The PDK used here is IHP SG13G2 with a modified .lib file: the timing, capacitance and power values were changed, while the .lef, .gds and wire RC files are unchanged. All results below are for the modified .lib, and differ from what the original PDK gives.

### config.mk
export PLATFORM = ihp-sg13g2
export DESIGN_NAME = pred_ref_sequencer
export DESIGN_NICKNAME = d
export VERILOG_FILES = /design/src/rtl/pred_ref_sequencer.sv
export SDC_FILE = /design/constraint.sdc
export NUM_CORES = 1
export LEC_CHECK = 0
export BUFFER_PORTS_ARGS = -buffer_cell sg13g2_buf_2
export CORE_ASPECT_RATIO = 0.7
export CORE_MARGIN = 20
export CORE_UTILIZATION = 35
export DETAILED_ROUTE_END_ITERATION = 6
export LIB_FILES = /design/modified/sg13g2_stdcell_typ_1p20V_25C.lib
export PLACE_DENSITY = 0.62
export RECOVER_POWER = 100
export SLEW_MARGIN = 20
export SYNTH_ARGS = -nofsm -noshare
export SYNTH_HDL_FRONTEND = slang
export SYNTH_SLANG_ARGS = --single-unit
### constraint.sdc
create_clock -name clk -period 11.3 [get_ports clk]
set_clock_uncertainty 0.15 [all_clocks]
set_input_delay 2.26 -clock clk [delete_from_list [all_inputs] [get_ports clk]]
set_output_delay 2.26 -clock clk [all_outputs]
set_load 0.05 [all_outputs]
### src/rtl/pred_ref_sequencer.sv
// Reference buffer and operand sequencer for the angular/planar prediction datapath.
// Optional planar support (LOAD_LEFT state, left buffer) is built when PRED_SEQ_PLANAR_EN is defined.
module pred_ref_sequencer (
    input  logic       clk,
    input  logic       rst,
    input  logic       START,
    input  logic [2:0] PU_IN,
    input  logic       ANGLE_OR_PLANAR_IN,
    input  logic [5:0] ANGLE,
    input  logic       REF_VALID,
    input  logic [7:0] REF_DATA,
    output logic       REF_READY,
    output logic [2:0] PU,
    output logic       angle_or_planar,
    output logic [7:0] REF1,
    output logic [7:0] REF2,
    output logic [7:0] REF1a,
    output logic [7:0] REF2a,
    output logic [7:0] WEIGHT1,
    output logic [7:0] WEIGHT2,
    output logic [4:0] X,
    output logic [4:0] Y,
    output logic       OUT_VALID,
    input  logic       OUT_READY,
    output logic       BUSY,
    output logic       DONE,
    output logic [1:0] o_dbg_state
);
    // Handshakes: a reference sample transfers on a cycle with REF_VALID & REF_READY,
    // an operand sample on a cycle with OUT_VALID & OUT_READY; a presented sample holds until it transfers.

    typedef enum logic [1:0] {
        S_IDLE      = 2'd0,
        S_LOAD_TOP  = 2'd1,
        S_LOAD_LEFT = 2'd2,
        S_GEN       = 2'd3
    } state_t;

    state_t      r_state;
    logic [6:0]  r_cnt;
    logic [2:0]  r_pu;
    logic        r_mode;
    logic [5:0]  r_angle;
    logic [4:0]  r_x;
    logic [4:0]  r_y;
    logic [10:0] r_acc;
    logic        r_ref_ready;
    logic        r_out_valid;
    logic        r_busy;
    logic        r_done;
    logic [7:0]  r_ref1;
    logic [7:0]  r_ref2;
    logic [7:0]  r_ref1a;
    logic [7:0]  r_ref2a;
    logic [7:0]  r_w1;
    logic [7:0]  r_w2;
    logic [7:0]  r_top [0:64];

    logic [2:0]  w_pu_in;
    logic [5:0]  w_nt;
    logic [4:0]  w_nt_m1;
    logic        w_last_x;
    logic        w_last_y;
    logic        w_last;
    logic        w_last_top;
    logic        w_fire;
    logic        w_top_we;
    logic        w_enter_gen;
    logic [4:0]  w_nx;
    logic [4:0]  w_ny;
    logic [10:0] w_nacc;
    logic [6:0]  w_idx;
    logic [6:0]  w_idx1;
    logic [7:0]  w_ref1;
    logic [7:0]  w_ref2;
    logic [7:0]  w_w1;
    logic [7:0]  w_w2;
    logic [7:0]  w_ref1a;
    logic [7:0]  w_ref2a;

`ifdef PRED_SEQ_PLANAR_EN
    logic [7:0]  r_left [0:32];
    logic        w_left_we;
    logic        w_last_left;
`else
    logic        w_unused_mode;
    assign w_unused_mode = ANGLE_OR_PLANAR_IN;
`endif

    assign w_pu_in    = (PU_IN > 3'd3) ? 3'd3 : PU_IN;
    assign w_nt       = 6'd4 << r_pu;
    assign w_nt_m1    = 5'(w_nt - 6'd1);
    assign w_last_x   = (r_x == w_nt_m1);
    assign w_last_y   = (r_y == w_nt_m1);
    assign w_last     = w_last_x & w_last_y;
    assign w_last_top = (r_cnt == {w_nt, 1'b0});
    assign w_fire     = (r_state == S_GEN) & r_out_valid & OUT_READY;
    assign w_top_we   = (r_state == S_LOAD_TOP) & REF_VALID;

`ifdef PRED_SEQ_PLANAR_EN
    assign w_left_we   = (r_state == S_LOAD_LEFT) & REF_VALID;
    assign w_last_left = (r_cnt == {1'b0, w_nt});
    assign w_enter_gen = (w_top_we & w_last_top & r_mode) | (w_left_we & w_last_left);
    // left[nT] arrives with the very handshake that enters GEN, so take it from the bus.
    assign w_ref1a     = r_mode ? 8'd0 : r_top[{1'b0, w_nt}];
    assign w_ref2a     = r_mode ? 8'd0 : REF_DATA;
`else
    assign w_enter_gen = w_top_we & w_last_top;
    assign w_ref1a     = 8'd0;
    assign w_ref2a     = 8'd0;
`endif

    // Coordinates and accumulator of the sample to present next; in the load states this is (0,0).
    always_comb begin
        w_nx   = 5'd0;
        w_ny   = 5'd0;
        w_nacc = {5'd0, r_angle};
        if (r_state == S_GEN) begin
            if (w_last_x) begin
                w_nx   = 5'd0;
                w_ny   = r_y + 5'd1;
                w_nacc = r_acc + {5'd0, r_angle};
            end else begin
                w_nx   = r_x + 5'd1;
                w_ny   = r_y;
                w_nacc = r_acc;
            end
        end
    end

    assign w_idx  = {2'd0, w_nx} + {1'b0, w_nacc[10:5]};
    assign w_idx1 = w_idx + 7'd1;

    always_comb begin
        w_ref1 = (w_idx <= 7'd64) ? r_top[w_idx] : 8'd0;
        w_ref2 = (w_idx1 <= 7'd64) ? r_top[w_idx1] : 8'd0;
        w_w1   = 8'd32 - {3'd0, w_nacc[4:0]};
        w_w2   = {3'd0, w_nacc[4:0]};
`ifdef PRED_SEQ_PLANAR_EN
        if (!r_mode) begin
            w_ref1 = r_left[{1'b0, w_ny}];
            w_ref2 = r_top[{2'd0, w_nx}];
            w_w1   = {3'd0, w_nt_m1 - w_nx};
            w_w2   = {3'd0, w_nt_m1 - w_ny};
        end
`endif
    end

    // Reference buffers carry no reset; every location read during GEN is written first.
    always_ff @(posedge clk) begin
        if (w_top_we) begin
            r_top[r_cnt] <= REF_DATA;
        end
`ifdef PRED_SEQ_PLANAR_EN
        if (w_left_we) begin
            r_left[r_cnt[5:0]] <= REF_DATA;
        end
`endif
    end

    always_ff @(posedge clk or posedge rst) begin
        if (rst) begin
            r_state     <= S_IDLE;
            r_cnt       <= 7'd0;
            r_pu        <= 3'd0;
            r_mode      <= 1'b0;
            r_angle     <= 6'd0;
            r_x         <= 5'd0;
            r_y         <= 5'd0;
            r_acc       <= 11'd0;
            r_ref_ready <= 1'b0;
            r_out_valid <= 1'b0;
            r_busy      <= 1'b0;
            r_done      <= 1'b0;
            r_ref1      <= 8'd0;
            r_ref2      <= 8'd0;
            r_ref1a     <= 8'd0;
            r_ref2a     <= 8'd0;
            r_w1        <= 8'd0;
            r_w2        <= 8'd0;
        end else begin
            r_done <= 1'b0;
            case (r_state)
                S_IDLE: begin
                    if (START) begin
                        r_pu        <= w_pu_in;
`ifdef PRED_SEQ_PLANAR_EN
                        r_mode      <= ANGLE_OR_PLANAR_IN;
`else
                        r_mode      <= 1'b1;
`endif
                        r_angle     <= ANGLE;
                        r_cnt       <= 7'd0;
                        r_state     <= S_LOAD_TOP;
                        r_ref_ready <= 1'b1;
                        r_busy      <= 1'b1;
                    end
                end
                S_LOAD_TOP: begin
                    if (REF_VALID) begin
                        r_cnt <= r_cnt + 7'd1;
                        if (w_last_top) begin
                            r_cnt <= 7'd0;
`ifdef PRED_SEQ_PLANAR_EN
                            if (!r_mode) begin
                                r_state <= S_LOAD_LEFT;
                            end
`endif
                        end
                    end
                end
`ifdef PRED_SEQ_PLANAR_EN
                S_LOAD_LEFT: begin
                    if (REF_VALID) begin
                        r_cnt <= r_cnt + 7'd1;
                    end
                end
`endif
                S_GEN: begin
                    if (w_fire && w_last) begin
                        r_state     <= S_IDLE;
                        r_out_valid <= 1'b0;
                        r_busy      <= 1'b0;
                        r_done      <= 1'b1;
                    end
                end
                default: r_state <= S_IDLE;
            endcase

            if (w_enter_gen) begin
                r_state     <= S_GEN;
                r_cnt       <= 7'd0;
                r_ref_ready <= 1'b0;
                r_out_valid <= 1'b1;
                r_ref1a     <= w_ref1a;
                r_ref2a     <= w_ref2a;
            end

            if (w_enter_gen || (w_fire && !w_last)) begin
                r_x    <= w_nx;
                r_y    <= w_ny;
                r_acc  <= w_nacc;
                r_ref1 <= w_ref1;
                r_ref2 <= w_ref2;
                r_w1   <= w_w1;
                r_w2   <= w_w2;
            end
        end
    end

    assign REF_READY       = r_ref_ready;
    assign PU              = r_pu;
    assign angle_or_planar = r_mode;
    assign REF1            = r_ref1;
    assign REF2            = r_ref2;
    assign REF1a           = r_ref1a;
    assign REF2a           = r_ref2a;
    assign WEIGHT1         = r_w1;
    assign WEIGHT2         = r_w2;
    assign X               = r_x;
    assign Y               = r_y;
    assign OUT_VALID       = r_out_valid;
    assign BUSY            = r_busy;
    assign DONE            = r_done;
    assign o_dbg_state     = r_state;

endmodule

### ihp-sg13g2_excerpts/config.mk
# Some lines of ihp-sg13g2/config.mk
# A value set with ?= is a default, which the design's own settings replace.
export DONT_USE_CELLS += \
sg13g2_lgcp_1 \
sg13g2_sighold \
sg13g2_slgcp_1 \
sg13g2_dfrbp_2
export IO_PLACER_V ?= Metal2
export IO_PLACER_H ?= Metal3
export MIN_ROUTING_LAYER    ?= Metal2
export MAX_ROUTING_LAYER    ?= Metal5
### ihp-sg13g2_excerpts/tech.lef
# Some lines of ihp-sg13g2/lef/sg13g2_tech.lef
LAYER Metal2
  TYPE ROUTING ;
  DIRECTION VERTICAL ;
  PITCH 0.48 ;
  WIDTH 0.20 ;
END Metal2
LAYER Metal3
  TYPE ROUTING ;
  DIRECTION HORIZONTAL ;
  PITCH 0.42 ;
  WIDTH 0.20 ;
END Metal3
LAYER Metal4
  TYPE ROUTING ;
  DIRECTION VERTICAL ;
  PITCH 0.48 ;
  WIDTH 0.20 ;
END Metal4
LAYER Metal5
  TYPE ROUTING ;
  DIRECTION HORIZONTAL ;
  PITCH 0.42 ;
  WIDTH 0.20 ;
END Metal5
# Some lines of ihp-sg13g2/lef/sg13g2_stdcell.lef
SITE CoreSite
  CLASS CORE ;
  SIZE 0.48 BY 3.78 ;
END CoreSite
### ihp-sg13g2_excerpts/setRC.tcl
# Some lines of ihp-sg13g2/setRC.tcl
# Resistance in kohm and capacitance in pF, per um of wire. Final timing uses extracted values instead.
set_layer_rc -layer Metal2 -resistance 2.53519E-03 -capacitance 1.69121E-04
set_layer_rc -layer Metal3 -resistance 1.54329E-03 -capacitance 1.82832E-04
set_layer_rc -layer Metal4 -resistance 6.31424E-04 -capacitance 1.66454E-04
set_layer_rc -layer Metal5 -resistance 6.84051E-04 -capacitance 8.57431E-05
set_wire_rc -signal -resistance 2.07259E-03 -capacitance 1.73072E-04
set_wire_rc -clock -resistance 2.48603E-03 -capacitance 1.44812E-04
### ihp-sg13g2_excerpts/modified/cells.lib
/* Modified .lib (not the original IHP SG13G2 values) */
/* Excerpt of the modified library that the flow read. Cells: for some kinds of gate, the type with
   the most instances after synthesis (run 1). Some cells of the worst setup path after synthesis
   (run 1) are included. Delay tables are given for some arcs of that path, cut to the rows and
   columns near its slews and loads. Where several tables fit an arc's edges, the slowest sets its
   delay; tables that set no delay on this path are left out. The other tables are samples, cut to
   their first index points. Other cells, attributes and tables are omitted. */
/* /design/modified/sg13g2_stdcell_typ_1p20V_25C.lib (modified) */
library (sg13g2_stdcell_typ_1p20V_25C) {
  delay_model : table_lookup;
  capacitive_load_unit (1,pf);
  leakage_power_unit : "1pW";
  time_unit : "1ns";
  voltage_unit : "1V";
  nom_voltage : 1.2;
  power_lut_template (POWER_7x7ds1) {
    variable_1 : input_transition_time;
    variable_2 : total_output_net_capacitance;
  }
  lu_table_template (TIMING_DELAY_7x7ds1) {
    variable_1 : input_net_transition;
    variable_2 : total_output_net_capacitance;
  }
  power_lut_template (passive_POWER_7x1ds1) {
    variable_1 : input_transition_time;
  }
  cell (sg13g2_a21oi_1) {
    area : 9.072;
    pin (Y) {
      direction : "output";
      function : "!((A1*A2)+B1)";
      timing () {
        related_pin : "B1";
        timing_sense : negative_unate;
        timing_type : combinational;
        when : "(A1 * !A2)";
        cell_rise (TIMING_DELAY_7x7ds1) {
          index_1 ("0.0186, 0.0966, 0.174");
          index_2 ("0.001, 0.0234");
          values ( \
            "0.0398266, 0.160094", \
            "0.0643268, 0.191807", \
            "0.0792565, 0.222051" \
          );
        }
      }
    }
    pin (A1) {
      direction : "input";
      capacitance : 0.00427977;
      rise_capacitance : 0.00424001;
      fall_capacitance : 0.00431953;
    }
    pin (A2) {
      direction : "input";
      capacitance : 0.00433028;
      rise_capacitance : 0.00439606;
      fall_capacitance : 0.00426449;
    }
    pin (B1) {
      direction : "input";
      capacitance : 0.00408717;
      rise_capacitance : 0.0041873;
      fall_capacitance : 0.00398706;
    }
  }
  cell (sg13g2_a22oi_1) {
    area : 10.8486;
    cell_leakage_power : 181.913;
    pin (Y) {
      direction : "output";
      function : "!((A1*A2)+(B1*B2))";
    }
    pin (A1) {
      direction : "input";
      capacitance : 0.00440713;
      rise_capacitance : 0.00437441;
      fall_capacitance : 0.00443984;
    }
    pin (A2) {
      direction : "input";
      capacitance : 0.00439588;
      rise_capacitance : 0.00446883;
      fall_capacitance : 0.00432295;
    }
    pin (B1) {
      direction : "input";
      capacitance : 0.00431378;
      rise_capacitance : 0.00450857;
      fall_capacitance : 0.00411899;
    }
    pin (B2) {
      direction : "input";
      capacitance : 0.00428185;
      rise_capacitance : 0.00437188;
      fall_capacitance : 0.00419184;
    }
  }
  cell (sg13g2_and2_1) {
    area : 9.072;
    cell_leakage_power : 169.26;
    pin (X) {
      direction : "output";
      function : "(A*B)";
      timing () {
        related_pin : "A";
        timing_sense : positive_unate;
        timing_type : combinational;
        cell_rise (TIMING_DELAY_7x7ds1) {
          index_1 ("0.0186, 0.0966, 0.174");
          index_2 ("0.001, 0.0234");
          values ( \
            "0.0702754, 0.143187", \
            "0.104396, 0.17834", \
            "0.126788, 0.201607" \
          );
        }
      }
    }
    pin (A) {
      direction : "input";
      capacitance : 0.00244086;
      rise_capacitance : 0.0024426;
      fall_capacitance : 0.00243911;
    }
    pin (B) {
      direction : "input";
      capacitance : 0.00243468;
      rise_capacitance : 0.00248592;
      fall_capacitance : 0.00238343;
    }
  }
  cell (sg13g2_buf_1) {
    area : 7.2576;
    cell_leakage_power : 221.737;
    pin (X) {
      direction : "output";
      function : "A";
    }
    pin (A) {
      direction : "input";
      capacitance : 0.00215022;
      rise_capacitance : 0.00217809;
      fall_capacitance : 0.00212235;
    }
  }
  cell (sg13g2_buf_2) {
    area : 9.072;
    pin (X) {
      direction : "output";
      function : "A";
      timing () {
        related_pin : "A";
        timing_sense : positive_unate;
        timing_type : combinational;
        cell_fall (TIMING_DELAY_7x7ds1) {
          index_1 ("0.0186, 0.0966, 0.174");
          index_2 ("0.001, 0.0468");
          values ( \
            "0.0879087, 0.176498", \
            "0.140153, 0.230615", \
            "0.174502, 0.267706" \
          );
        }
      }
    }
    pin (A) {
      direction : "input";
      capacitance : 0.0024883;
      rise_capacitance : 0.00252985;
      fall_capacitance : 0.00244674;
    }
  }
  cell (sg13g2_dfrbpq_1) {
    area : 48.9888;
    cell_leakage_power : 786.195;
    pin (Q) {
      direction : "output";
      function : "IQ";
      timing () {
        related_pin : "CLK";
        timing_sense : non_unate;
        timing_type : rising_edge;
        cell_rise (TIMING_DELAY_7x7ds1) {
          index_1 ("0.0186, 0.0966");
          index_2 ("0.001, 0.0234, 0.039");
          values ( \
            "0.176633, 0.250358, 0.299305", \
            "0.219088, 0.293463, 0.342541" \
          );
        }
      }
    }
    pin (CLK) {
      direction : "input";
      capacitance : 0.00271429;
      rise_capacitance : 0.00290996;
      fall_capacitance : 0.002486;
      internal_power () {
        rise_power (passive_POWER_7x1ds1) {
          index_1 ("0.0186, 0.0966, 0.174");
          values ( \
            "0.00729089, 0.00703593, 0.00705335" \
          );
        }
      }
    }
    pin (D) {
      direction : "input";
      capacitance : 0.00139123;
      rise_capacitance : 0.00138134;
      fall_capacitance : 0.00140113;
    }
    pin (RESET_B) {
      direction : "input";
      capacitance : 0.00498493;
      rise_capacitance : 0.00499466;
      fall_capacitance : 0.00497681;
    }
    ff (IQ,IQN) {
      clear : "RESET_B'";
      clocked_on : "CLK";
      next_state : "D";
    }
  }
  cell (sg13g2_inv_1) {
    area : 5.4432;
    cell_leakage_power : 66.1534;
    pin (Y) {
      direction : "output";
      function : "!(A)";
      timing () {
        related_pin : "A";
        timing_sense : negative_unate;
        timing_type : combinational;
        cell_rise (TIMING_DELAY_7x7ds1) {
          index_1 ("0.0186, 0.0966, 0.174");
          index_2 ("0.001, 0.0234, 0.039");
          values ( \
            "0.0189195, 0.0781051, 0.117886", \
            "0.0366467, 0.117189, 0.158555", \
            "0.0455026, 0.148148, 0.194338" \
          );
        }
      }
    }
    pin (A) {
      direction : "input";
      capacitance : 0.00410045;
      rise_capacitance : 0.00417446;
      fall_capacitance : 0.00402647;
    }
  }
  cell (sg13g2_mux2_1) {
    area : 18.144;
    cell_leakage_power : 261.119;
    pin (X) {
      direction : "output";
      function : "(!S*A0)+(S*A1)";
      timing () {
        related_pin : "A0";
        timing_sense : positive_unate;
        timing_type : combinational;
        cell_rise (TIMING_DELAY_7x7ds1) {
          index_1 ("0.0186, 0.0966");
          index_2 ("0.001, 0.0234, 0.039");
          values ( \
            "0.0762072, 0.144328, 0.187146", \
            "0.110464, 0.178905, 0.221816" \
          );
        }
      }
      internal_power () {
        related_pin : "S";
        rise_power (POWER_7x7ds1) {
          index_1 ("0.0186, 0.0966, 0.174");
          index_2 ("0.001, 0.0234, 0.039");
          values ( \
            "0.00580913, 0.00605272, 0.00607032", \
            "0.00575068, 0.00598191, 0.00601928", \
            "0.00573071, 0.00591663, 0.00595605" \
          );
        }
      }
    }
    pin (A0) {
      direction : "input";
      capacitance : 0.00330885;
      rise_capacitance : 0.00335938;
      fall_capacitance : 0.00325832;
    }
    pin (A1) {
      direction : "input";
      capacitance : 0.00343269;
      rise_capacitance : 0.00348301;
      fall_capacitance : 0.00338236;
    }
    pin (S) {
      direction : "input";
      capacitance : 0.00600987;
      rise_capacitance : 0.00606494;
      fall_capacitance : 0.0059548;
    }
  }
  cell (sg13g2_nand2_1) {
    area : 7.2576;
    cell_leakage_power : 125.931;
    pin (Y) {
      direction : "output";
      function : "!(A*B)";
      timing () {
        related_pin : "B";
        timing_sense : negative_unate;
        timing_type : combinational;
        cell_fall (TIMING_DELAY_7x7ds1) {
          index_1 ("0.0966, 0.174, 0.3294");
          index_2 ("0.001, 0.0234");
          values ( \
            "0.0602913, 0.166711", \
            "0.0747109, 0.198323", \
            "0.0932564, 0.250062" \
          );
        }
      }
      internal_power () {
        related_pin : "B";
        rise_power (POWER_7x7ds1) {
          index_1 ("0.0186, 0.0966");
          index_2 ("0.001, 0.0234, 0.039");
          values ( \
            "0.00205242, 0.00220766, 0.00218169", \
            "0.00189191, 0.00206443, 0.00206989" \
          );
        }
      }
    }
    pin (A) {
      direction : "input";
      capacitance : 0.00383829;
      rise_capacitance : 0.00389376;
      fall_capacitance : 0.00378281;
    }
    pin (B) {
      direction : "input";
      capacitance : 0.0039609;
      rise_capacitance : 0.00411772;
      fall_capacitance : 0.00380407;
    }
  }
  cell (sg13g2_nor2_1) {
    area : 7.2576;
    cell_leakage_power : 97.8497;
    pin (Y) {
      direction : "output";
      function : "!(A+B)";
      timing () {
        related_pin : "A";
        timing_sense : negative_unate;
        timing_type : combinational;
        cell_rise (TIMING_DELAY_7x7ds1) {
          index_1 ("0.0966, 0.174, 0.3294");
          index_2 ("0.001, 0.0234");
          values ( \
            "0.101696, 0.316262", \
            "0.121625, 0.358354", \
            "0.146017, 0.432394" \
          );
        }
      }
      timing () {
        related_pin : "B";
        timing_sense : negative_unate;
        timing_type : combinational;
        cell_rise (TIMING_DELAY_7x7ds1) {
          index_1 ("0.0186, 0.0966");
          index_2 ("0.001, 0.0234, 0.039");
          values ( \
            "0.0549377, 0.26022, 0.399864", \
            "0.0903934, 0.314941, 0.454741" \
          );
        }
      }
    }
    pin (A) {
      direction : "input";
      capacitance : 0.00374004;
      rise_capacitance : 0.00370498;
      fall_capacitance : 0.00377509;
    }
    pin (B) {
      direction : "input";
      capacitance : 0.00359044;
      rise_capacitance : 0.00368111;
      fall_capacitance : 0.00349977;
    }
  }
  cell (sg13g2_o21ai_1) {
    area : 9.072;
    cell_leakage_power : 130.439;
    pin (Y) {
      direction : "output";
      function : "!((A1+A2)*B1)";
      timing () {
        related_pin : "A1";
        timing_sense : negative_unate;
        timing_type : combinational;
        cell_rise (TIMING_DELAY_7x7ds1) {
          index_1 ("0.0186, 0.0966, 0.174");
          index_2 ("0.001, 0.0234, 0.039");
          values ( \
            "0.0614942, 0.205737, 0.304505", \
            "0.0877204, 0.235549, 0.334578", \
            "0.104773, 0.261064, 0.360455" \
          );
        }
      }
    }
    pin (A1) {
      direction : "input";
      capacitance : 0.0034727;
      rise_capacitance : 0.00356811;
      fall_capacitance : 0.00337729;
    }
    pin (A2) {
      direction : "input";
      capacitance : 0.00344082;
      rise_capacitance : 0.00363337;
      fall_capacitance : 0.00324827;
    }
    pin (B1) {
      direction : "input";
      capacitance : 0.00330592;
      rise_capacitance : 0.00339861;
      fall_capacitance : 0.00321323;
    }
  }
  cell (sg13g2_or2_1) {
    area : 9.072;
    cell_leakage_power : 156.257;
    pin (X) {
      direction : "output";
      function : "(A+B)";
      timing () {
        related_pin : "B";
        timing_sense : positive_unate;
        timing_type : combinational;
        cell_fall (TIMING_DELAY_7x7ds1) {
          index_1 ("0.0186, 0.0966, 0.174");
          index_2 ("0.001, 0.0234");
          values ( \
            "0.0971984, 0.170398", \
            "0.133314, 0.207492", \
            "0.158929, 0.234819" \
          );
        }
      }
    }
    pin (A) {
      direction : "input";
      capacitance : 0.00306125;
      rise_capacitance : 0.00304953;
      fall_capacitance : 0.00307296;
    }
    pin (B) {
      direction : "input";
      capacitance : 0.00284843;
      rise_capacitance : 0.00291271;
      fall_capacitance : 0.00278413;
    }
  }
  cell (sg13g2_tiehi) {
    area : 7.2576;
    cell_leakage_power : 114.39;
    pin (L_HI) {
      direction : "output";
      function : "1";
    }
  }
  cell (sg13g2_xnor2_1) {
    area : 14.5152;
    cell_leakage_power : 284.36;
    pin (Y) {
      direction : "output";
      function : "!(A^B)";
    }
    pin (A) {
      direction : "input";
      capacitance : 0.00809538;
      rise_capacitance : 0.00814317;
      fall_capacitance : 0.00804758;
    }
    pin (B) {
      direction : "input";
      capacitance : 0.00732717;
      rise_capacitance : 0.00735784;
      fall_capacitance : 0.00729649;
    }
  }
  cell (sg13g2_xor2_1) {
    area : 14.5152;
    pin (X) {
      direction : "output";
      function : "(A^B)";
      timing () {
        related_pin : "B";
        timing_sense : positive_unate;
        timing_type : combinational;
        when : "!A";
        cell_fall (TIMING_DELAY_7x7ds1) {
          index_1 ("0.0186, 0.0966, 0.174");
          index_2 ("0.001, 0.0234");
          values ( \
            "0.124685, 0.218489", \
            "0.172754, 0.268782", \
            "0.205487, 0.303931" \
          );
        }
      }
    }
    pin (A) {
      direction : "input";
      capacitance : 0.00827319;
      rise_capacitance : 0.00837166;
      fall_capacitance : 0.00817471;
    }
    pin (B) {
      direction : "input";
      capacitance : 0.00739528;
      rise_capacitance : 0.00751215;
      fall_capacitance : 0.00727841;
    }
  }
}
(results with the modified .lib)
== Use of the excerpt's cells after synthesis (run 1) ==
Cells by type
  mux2_1: number 806, area of all instances 14624.1 µm²
  dfrbpq_1: number 584, area of all instances 28609.5 µm²
  nand2_1: number 272, area of all instances 1974.1 µm²
  buf_1: number 251, area of all instances 1821.7 µm²
  a22oi_1: number 152, area of all instances 1649.0 µm²
  a21oi_1: number 111, area of all instances 1007.0 µm²
  o21ai_1: number 108, area of all instances 979.8 µm²
  nor2_1: number 85, area of all instances 616.9 µm²
  buf_2: number 79, area of all instances 716.7 µm²
  and2_1: number 46, area of all instances 417.3 µm²
  inv_1: number 33, area of all instances 179.6 µm²
  xnor2_1: number 26, area of all instances 377.4 µm²
  or2_1: number 17, area of all instances 154.2 µm²
  xor2_1: number 8, area of all instances 116.1 µm²
  tiehi: number 1, area of all instances 7.3 µm²
  other types (28): number 593, area of all instances 9032.1 µm²
  total: number 3172, area of all instances 62282.6 µm²

== Cell delays on the worst setup path before layout (run 1) ==
OpenSTA, ideal clock, no wires.
Launch
  path type: input to register
  input arrival: 2.2600 ns
Arcs
  nand3b_1: timing arc C -> Y, edge in and out rise -> fall, input slew 0.0000 ns, load 0.0021 pF, arc delay 0.0616 ns, output arrival 2.3216 ns
  buf_1: timing arc A -> X, edge in and out fall -> fall, input slew 0.0608 ns, load 0.0290 pF, arc delay 0.2000 ns, output arrival 2.5216 ns
  nor2_1: timing arc A -> Y, edge in and out fall -> rise, input slew 0.1392 ns, load 0.0022 pF, arc delay 0.1246 ns, output arrival 2.6462 ns
  buf_1: timing arc A -> X, edge in and out rise -> rise, input slew 0.0790 ns, load 0.0325 pF, arc delay 0.2406 ns, output arrival 2.8868 ns
  nor2_1: timing arc A -> Y, edge in and out rise -> fall, input slew 0.2024 ns, load 0.0024 pF, arc delay 0.1186 ns, output arrival 3.0054 ns
  buf_2: timing arc A -> X, edge in and out fall -> fall, input slew 0.0787 ns, load 0.0258 pF, arc delay 0.1770 ns, output arrival 3.1824 ns
  a21oi_1: timing arc B1 -> Y, edge in and out fall -> rise, input slew 0.0762 ns, load 0.0143 pF, arc delay 0.1322 ns, output arrival 3.3146 ns
  nor2b_1: timing arc B_N -> Y, edge in and out rise -> rise, input slew 0.1334 ns, load 0.0115 pF, arc delay 0.2747 ns, output arrival 3.5894 ns
  nand2_1: timing arc B -> Y, edge in and out rise -> fall, input slew 0.1942 ns, load 0.0101 pF, arc delay 0.1290 ns, output arrival 3.7183 ns
  or2_1: timing arc B -> X, edge in and out fall -> fall, input slew 0.0890 ns, load 0.0073 pF, arc delay 0.1506 ns, output arrival 3.8689 ns
  xor2_1: timing arc B -> X, edge in and out fall -> fall, input slew 0.0468 ns, load 0.0035 pF, arc delay 0.1526 ns, output arrival 4.0215 ns
  nor2_1: timing arc B -> Y, edge in and out fall -> rise, input slew 0.0829 ns, load 0.0014 pF, arc delay 0.0880 ns, output arrival 4.1095 ns
End of the path
  arrival time: 4.1095 ns
  data required time: 10.9999 ns
  path slack: 6.8904 ns

(results with the modified .lib)
==> results of run 1 <==
==> power by group <==
group          total (mW)  switching [mW]  internal, mW
Clock                1.70           0.653          1.03
Sequential           2.26           0.177          2.08
Combinational        4.10            2.85          1.25
==> final cells by class <==
cell class                 instances  share of cell area
clock buffer                      97              0.0634
multi-input combinational       2132               0.423
timing repair buffer             399              0.0423
sequential                       584               0.412
tie                              542              0.0567
antenna                            1           0.0000785
inverter                          33             0.00259
==> cells by family after synthesis <==
kind of cell | count (synthesis)
AO/OA/AOI/OAI | 509
XOR/XNOR | 34
buffers and inverters | 454
flip-flops | 584
multiplexers | 868
other | 2
AND/OR/NAND/NOR | 721
==> placed cells by master (no fill, tap or decap), drive strengths merged, types with 104 or more instances in the layout <==
| cell | n |
|---|---|
| mux2 | 807 |
| dfrbpq | 584 |
| tiehi | 520 |
| buf | 496 |
| nand2 | 278 |
| a22oi | 152 |
| nand3 | 115 |
| a21oi | 113 |
| o21ai | 108 |
| a221oi | 104 |
==> sequential cells by signal (all words and copies together) (netlist names), 2 cells and up <==
name / count
PU: 2
REF1: 8
REF2: 8
WEIGHT1: 5
X: 5
Y: 5
o_dbg_state: 2
r_acc: 11
r_angle: 6
r_cnt: 7
r_top: 520
==> worst max-delay path: stages, from the launching register on <==
cell and delay (ns):
dfrbpq_1 0.27, nor2b_2 0.26, a221oi_1 0.25, buf_1 0.30, or4_1 0.38, o21ai_1 0.09
nand3_1 0.30, mux2_2 0.23, buf_1 0.33, buf_1 0.39, and4_2 0.20, a21oi_1 0.43
xnor2_1 1.18, buf_1 0.48, buf_1 0.44, mux2_1 0.30, and2_1 0.11, nor4_1 0.39
or3_1 0.22
==> per-layer routing <==
layer / GRT usage / up-vias
Metal3: 0.183 / 827
Metal2: 0.185 / 12300
Metal1: - / 12700
Metal4: 0.00128 / 43
Metal5: 0.00104 / -
==> worst paths after layout <==
path                       startpoint         end  slack, ns  depth (start not counted)
setup / recovery                PU[1]     REF2[3]       4.45                         18
hold / removal             WEIGHT1[2]  WEIGHT1[2]       0.17                          2
setup reg to reg                PU[1]     REF2[3]       4.45                         18
hold reg to reg            WEIGHT1[2]  WEIGHT1[2]       0.17                          2
max in group asynchronous         rst    r_acc[6]       7.72                          5
min in group asynchronous         rst        Y[4]       2.03                          2
==> flow_summary.json, run 1 <==
{
  "status": "finished with violations",
  "violations": "max-fanout violations",
  "core-area_um2": 175000,
  "drv_fanout": 1,
  "synthCells": 3172,
  "placed_area_um2": 65100,
  "rsz0062_at_grt": "no",
  "yosysMostFrequentCell": "mux2_1",
  "final_cells": 3788,
  "dp_hpwl_um": 120000,
  "place.gp.congestion": 0.507,
  "cts_setup_buffers": 0,
  "clk_pin_slew_worst_paths_ns": 0.04,
  "regArea_um2": 28600,
  "worstSkewPairLatency_ns": 0.53,
  "ys_seq_area_frac": 0.459,
  "finalPower_mw": 8.06,
  "area_growth_pct": 11.4,
  "first_global_vias": 26800,
  "crit_fanout": 8,
  "worst_slew_pin_slew_ns": 1.89,
  "gr-total-overflow": 0,
  "nets": 3805,
  "cts_resized": 0,
  "tap_cells": 0,
  "synth_comb_area_leader": "multiplexers",
  "setup.worst_path.end_class": "register",
  "firstDrtPassIters": 6,
  "drt-total-wl_um": 157000,
  "slew_headroom": 0.247,
  "powerDensity_nw_per_um2": 116,
  "whs_ns": 0.168,
  "min_period_ns": 6.85,
  "synth_xor_area_frac": 0.00792,
  "vdd_ir_drop_max_v": 0.00612,
  "ys_warn_count": 1,
  "tritoncts": "done",
  "fmax_mhz": 146,
  "synth_ff_type": "dfrbpq_1",
  "yosysTopAreaCellShare": 0.459,
  "cp.arrival_ns": 7.07,
  "fin_area_um2": 69400,
  "yosys.area_share.simple": 0.101,
  "drive_gt1_frac": 0.0378,
  "routed.top_layer": "Metal5",
  "io_pins": 91,
  "setup_viol": 0,
  "worst_hold_path_type": "register to register",
  "hold_violations": 0,
  "wl_metal2_um": 66900,
  "finalMaxSlewViolations": 0,
  "grt_pass1_wl_um": 224000,
  "layout_setup_ws_ns": 4.45,
  "maxCapViolations": 0,
  "viasPerCell": 6.82,
  "dieHeight_um": 393,
  "io_buffers": 67,
  "antenna_found_initial": 0,
  "fin_tns_setup_ns": 0,
  "netlist_area_um2": 62300,
  "leakage_nw": 13400,
  "yosysTopAreaCell": "dfrbpq_1",
  "clockRootBuffer": "buf_16",
  "cts-hold-fix-buffers": 0,
  "drc": 0,
  "vias": 25800,
  "clock_path_buffers": 3,
  "synth.area.top_cells": "dfrbpq_1 46%, mux2_1 23%, mux4_1 3.7%",
  "drt_iter0_markers": 1585,
  "cp.required_ns": 11.52,
  "metal4WireLength_um": 5110,
  "post-place-ws_ns": 4.92,
  "fillers": 10500,
  "synthMuxAreaShare": 0.272,
  "synth_common_cells": "806 x mux2_1, 584 x dfrbpq_1, 272 x nand2_1, 251 x buf_1, 152 x a22oi_1",
  "multi_input_area_um2": 29300,
  "cts_sinks": 584,
  "grt_usage": 0.0928,
  "routed-wl-metal3_um": 84000,
  "cts_buffers": 90,
  "synth_compound_area_frac": 0.0896,
  "die_x_um": 544,
  "rows": 92,
  "ant_nets": 0,
  "min_period_over_period": 0.606,
  "synth_cell_types": 43,
  "htree_levels": 4,
  "start_util": 0.355,
  "fin_util": 0.396,
  "startpoint_type": "register",
  "dieArea_um2": 214000,
  "critPathKind": "register to register",
  "grt_max_degree": 17,
  "wire_per_inst_um": 41.4,
  "avgSynthCellArea_um2": 19.6,
  "dp_cells": 3690,
  "synth-seq-cells": 584
}
Note: power is estimated with default switching activity, not from simulation.
==> inputs of run 2 (changes only) <==
==> constraint.sdc (replaced) <==
create_clock -name clk -period 6.45 [get_ports clk]
set_clock_uncertainty 0.15 [all_clocks]
set_input_delay 1.29 -clock clk [delete_from_list [all_inputs] [get_ports clk]]
set_output_delay 1.29 -clock clk [all_outputs]
set_load 0.05 [all_outputs]
(results with the modified .lib)
==> run 2 against run 1 <==
Net effect:
- the run still ends with max-fanout violations unresolved
- first-iteration DRC count up 1.1%
- core utilization is 0.28 points higher
- worst setup slack got worse by 3.9 ns
- clock-buffer cell count unchanged
- total power is 78% higher
- worst hold slack worse by 0.0040 ns
- sequential share of layout area decreased by 0.28 points
- non-clock buffer count is 42 higher
- combinational power rose by 80%
- die area did not move
- sequential cell count stayed put
- via count up 0.29%
- largest power group unchanged
==> flow_summary.json, run 2 (synthesis results as in run 1) <==
{
  "r2r_start": "X[3]",
  "firstDrtPassIters": 5,
  "antenna_found_initial": 0,
  "io_pins": 91,
  "grt_max_degree": 17,
  "hold_violations": 0,
  "first_global_vias": 26800,
  "cts_buffers": 90,
  "gr-total-overflow": 0,
  "setup_viol": 0,
  "clockRootBuffer": "buf_16",
  "start_util": 0.355,
  "critPathKind": "register to register",
  "nets": 3847,
  "r2r_cells": 16,
  "worst_slew_pin_slew_ns": 1.24,
  "finalMaxSlewViolations": 0,
  "fin_tns_setup_ns": 0,
  "dieArea_um2": 214000,
  "leakage_nw": 13400,
  "setup.worst_path.end_class": "register",
  "final_common_cell": "mux2_1",
  "slew_headroom": 0.504,
  "vias": 25900,
  "largest_reg_flops": 520,
  "die_x_um": 544,
  "ant_nets": 0,
  "antenna_cells": 0,
  "cp.arrival_ns": 6.06,
  "vdd_ir_drop_max_v": 0.00673,
  "clk_pin_slew_worst_paths_ns": 0.04,
  "dp_hpwl_um": 122000,
  "place.gp.congestion": 0.506,
  "clock_path_buffers": 3,
  "tap_cells": 0,
  "htree_levels": 4,
  "reg.largest.list": "r_top x520, r_acc x11",
  "r2r_end": "REF2[7]",
  "grt_pass1_wl_um": 226000,
  "worstSkewPairLatency_ns": 0.53,
  "layout_setup_ws_ns": 0.586,
  "dieHeight_um": 393,
  "cp.required_ns": 6.65,
  "powerDensity_nw_per_um2": 205,
  "wire_per_inst_um": 41.5,
  "viasPerCell": 6.77,
  "min_period_over_period": 0.909,
  "worst_hold_path_type": "register to register",
  "core-area_um2": 175000,
  "cts_resized": 0,
  "cts_setup_buffers": 0,
  "maxCapViolations": 0,
  "grt_usage": 0.0940,
  "drt-total-wl_um": 159000,
  "most-common-layout-cells": "807 x mux2_1, 584 x dfrbpq_1, 520 x tiehi",
  "rows": 92,
  "top_register": "r_top",
  "status": "finished with violations",
  "post-place-ws_ns": 0.810,
  "drive_gt1_frac": 0.0457,
  "startpoint_type": "register",
  "drc": 0,
  "io_buffers": 67,
  "drv_fanout": 1,
  "violations": "max-fanout violations",
  "ff2ff_setup_slack_ns": 0.59,
  "cts_sinks": 584,
  "fmax_mhz": 171,
  "startpoint": "X[3]",
  "crit_fanout": 8,
  "area_growth_pct": 12.2,
  "cts-hold-fix-buffers": 0,
  "drt_iter0_markers": 1603,
  "min_period_ns": 5.86,
  "crit_end": "REF2[7]",
  "tritoncts": "done",
  "rsz0062_at_grt": "no"
}
## run 2: area by class of cell
cell class	count	area, um2
clock buffers	97	4400
fillers	10600	105000
inverters	33	180
multi-input cells	2132	29300
flip-flops and latches	584	28600
tie cells	542	3930
repair buffers	441	3430
## run 2: critical path, cell delays in order, from the launching register on
cell	delay [ns]
dfrbpq_1	0.28
nor2b_1	0.17
a221oi_1	0.47
buf_1	0.36
nor4_1	0.16
nand3_1	0.11
nand3_1	0.28
mux2_1	0.37
xnor2_1	0.52
nor2_1	0.92
buf_1	0.57
buf_1	0.40
a221oi_1	0.19
o21ai_1	0.23
mux4_1	0.25
nor3_2	0.08
nor3_2	0.18
## run 2: per-layer routing
layer / global-route usage / vias up / wire [um]
Metal1: - / 12700 / -
Metal2: 0.188 / 12300 / 67300
Metal3: 0.186 / 830 / 85600
Metal4: 0.00151 / 25 / 5770
Metal5: 0.000283 / - / 316
## run 2: worst min path at each step
| stage | from | to | slack (ns) | depth (start not counted) |
|---|---|---|---|---|
| after global routing | r_angle[0] | r_acc[0] | 0.18 | 2 |
| final | WEIGHT1[3] | WEIGHT1[3] | 0.16 | 2 |
| after CTS | WEIGHT1[2] | WEIGHT1[2] | 0.17 | 2 |
| after global placement | WEIGHT1[2] | WEIGHT1[2] | 0.16 | 2 |
| after floorplan | r_acc[10] | r_acc[10] | 0.16 | 2 |
| after detailed placement | WEIGHT1[2] | WEIGHT1[2] | 0.16 | 2 |
## run 2: report_power, final
group	switching [mW]	internal, mW
registers	0.312	3.65
clock network	1.14	1.81
logic	5.09	2.31
## run 2: per-stage QoR
step | instance area (um2) | util | hold WS (ns) | instances | power (mW)
after floorplan | 66200 | - | 0.161 | 3712 | 8.87
after global placement | 65600 | 0.374 | 0.160 | 3732 | 11.2
after detailed placement | 65600 | 0.374 | 0.157 | 3732 | 11.2
after CTS | 70000 | 0.399 | 0.170 | 3829 | 14.2
after global routing | 69900 | 0.399 | 0.183 | 3829 | 14.9
final | 69900 | 0.399 | 0.164 | 3829 | 14.3
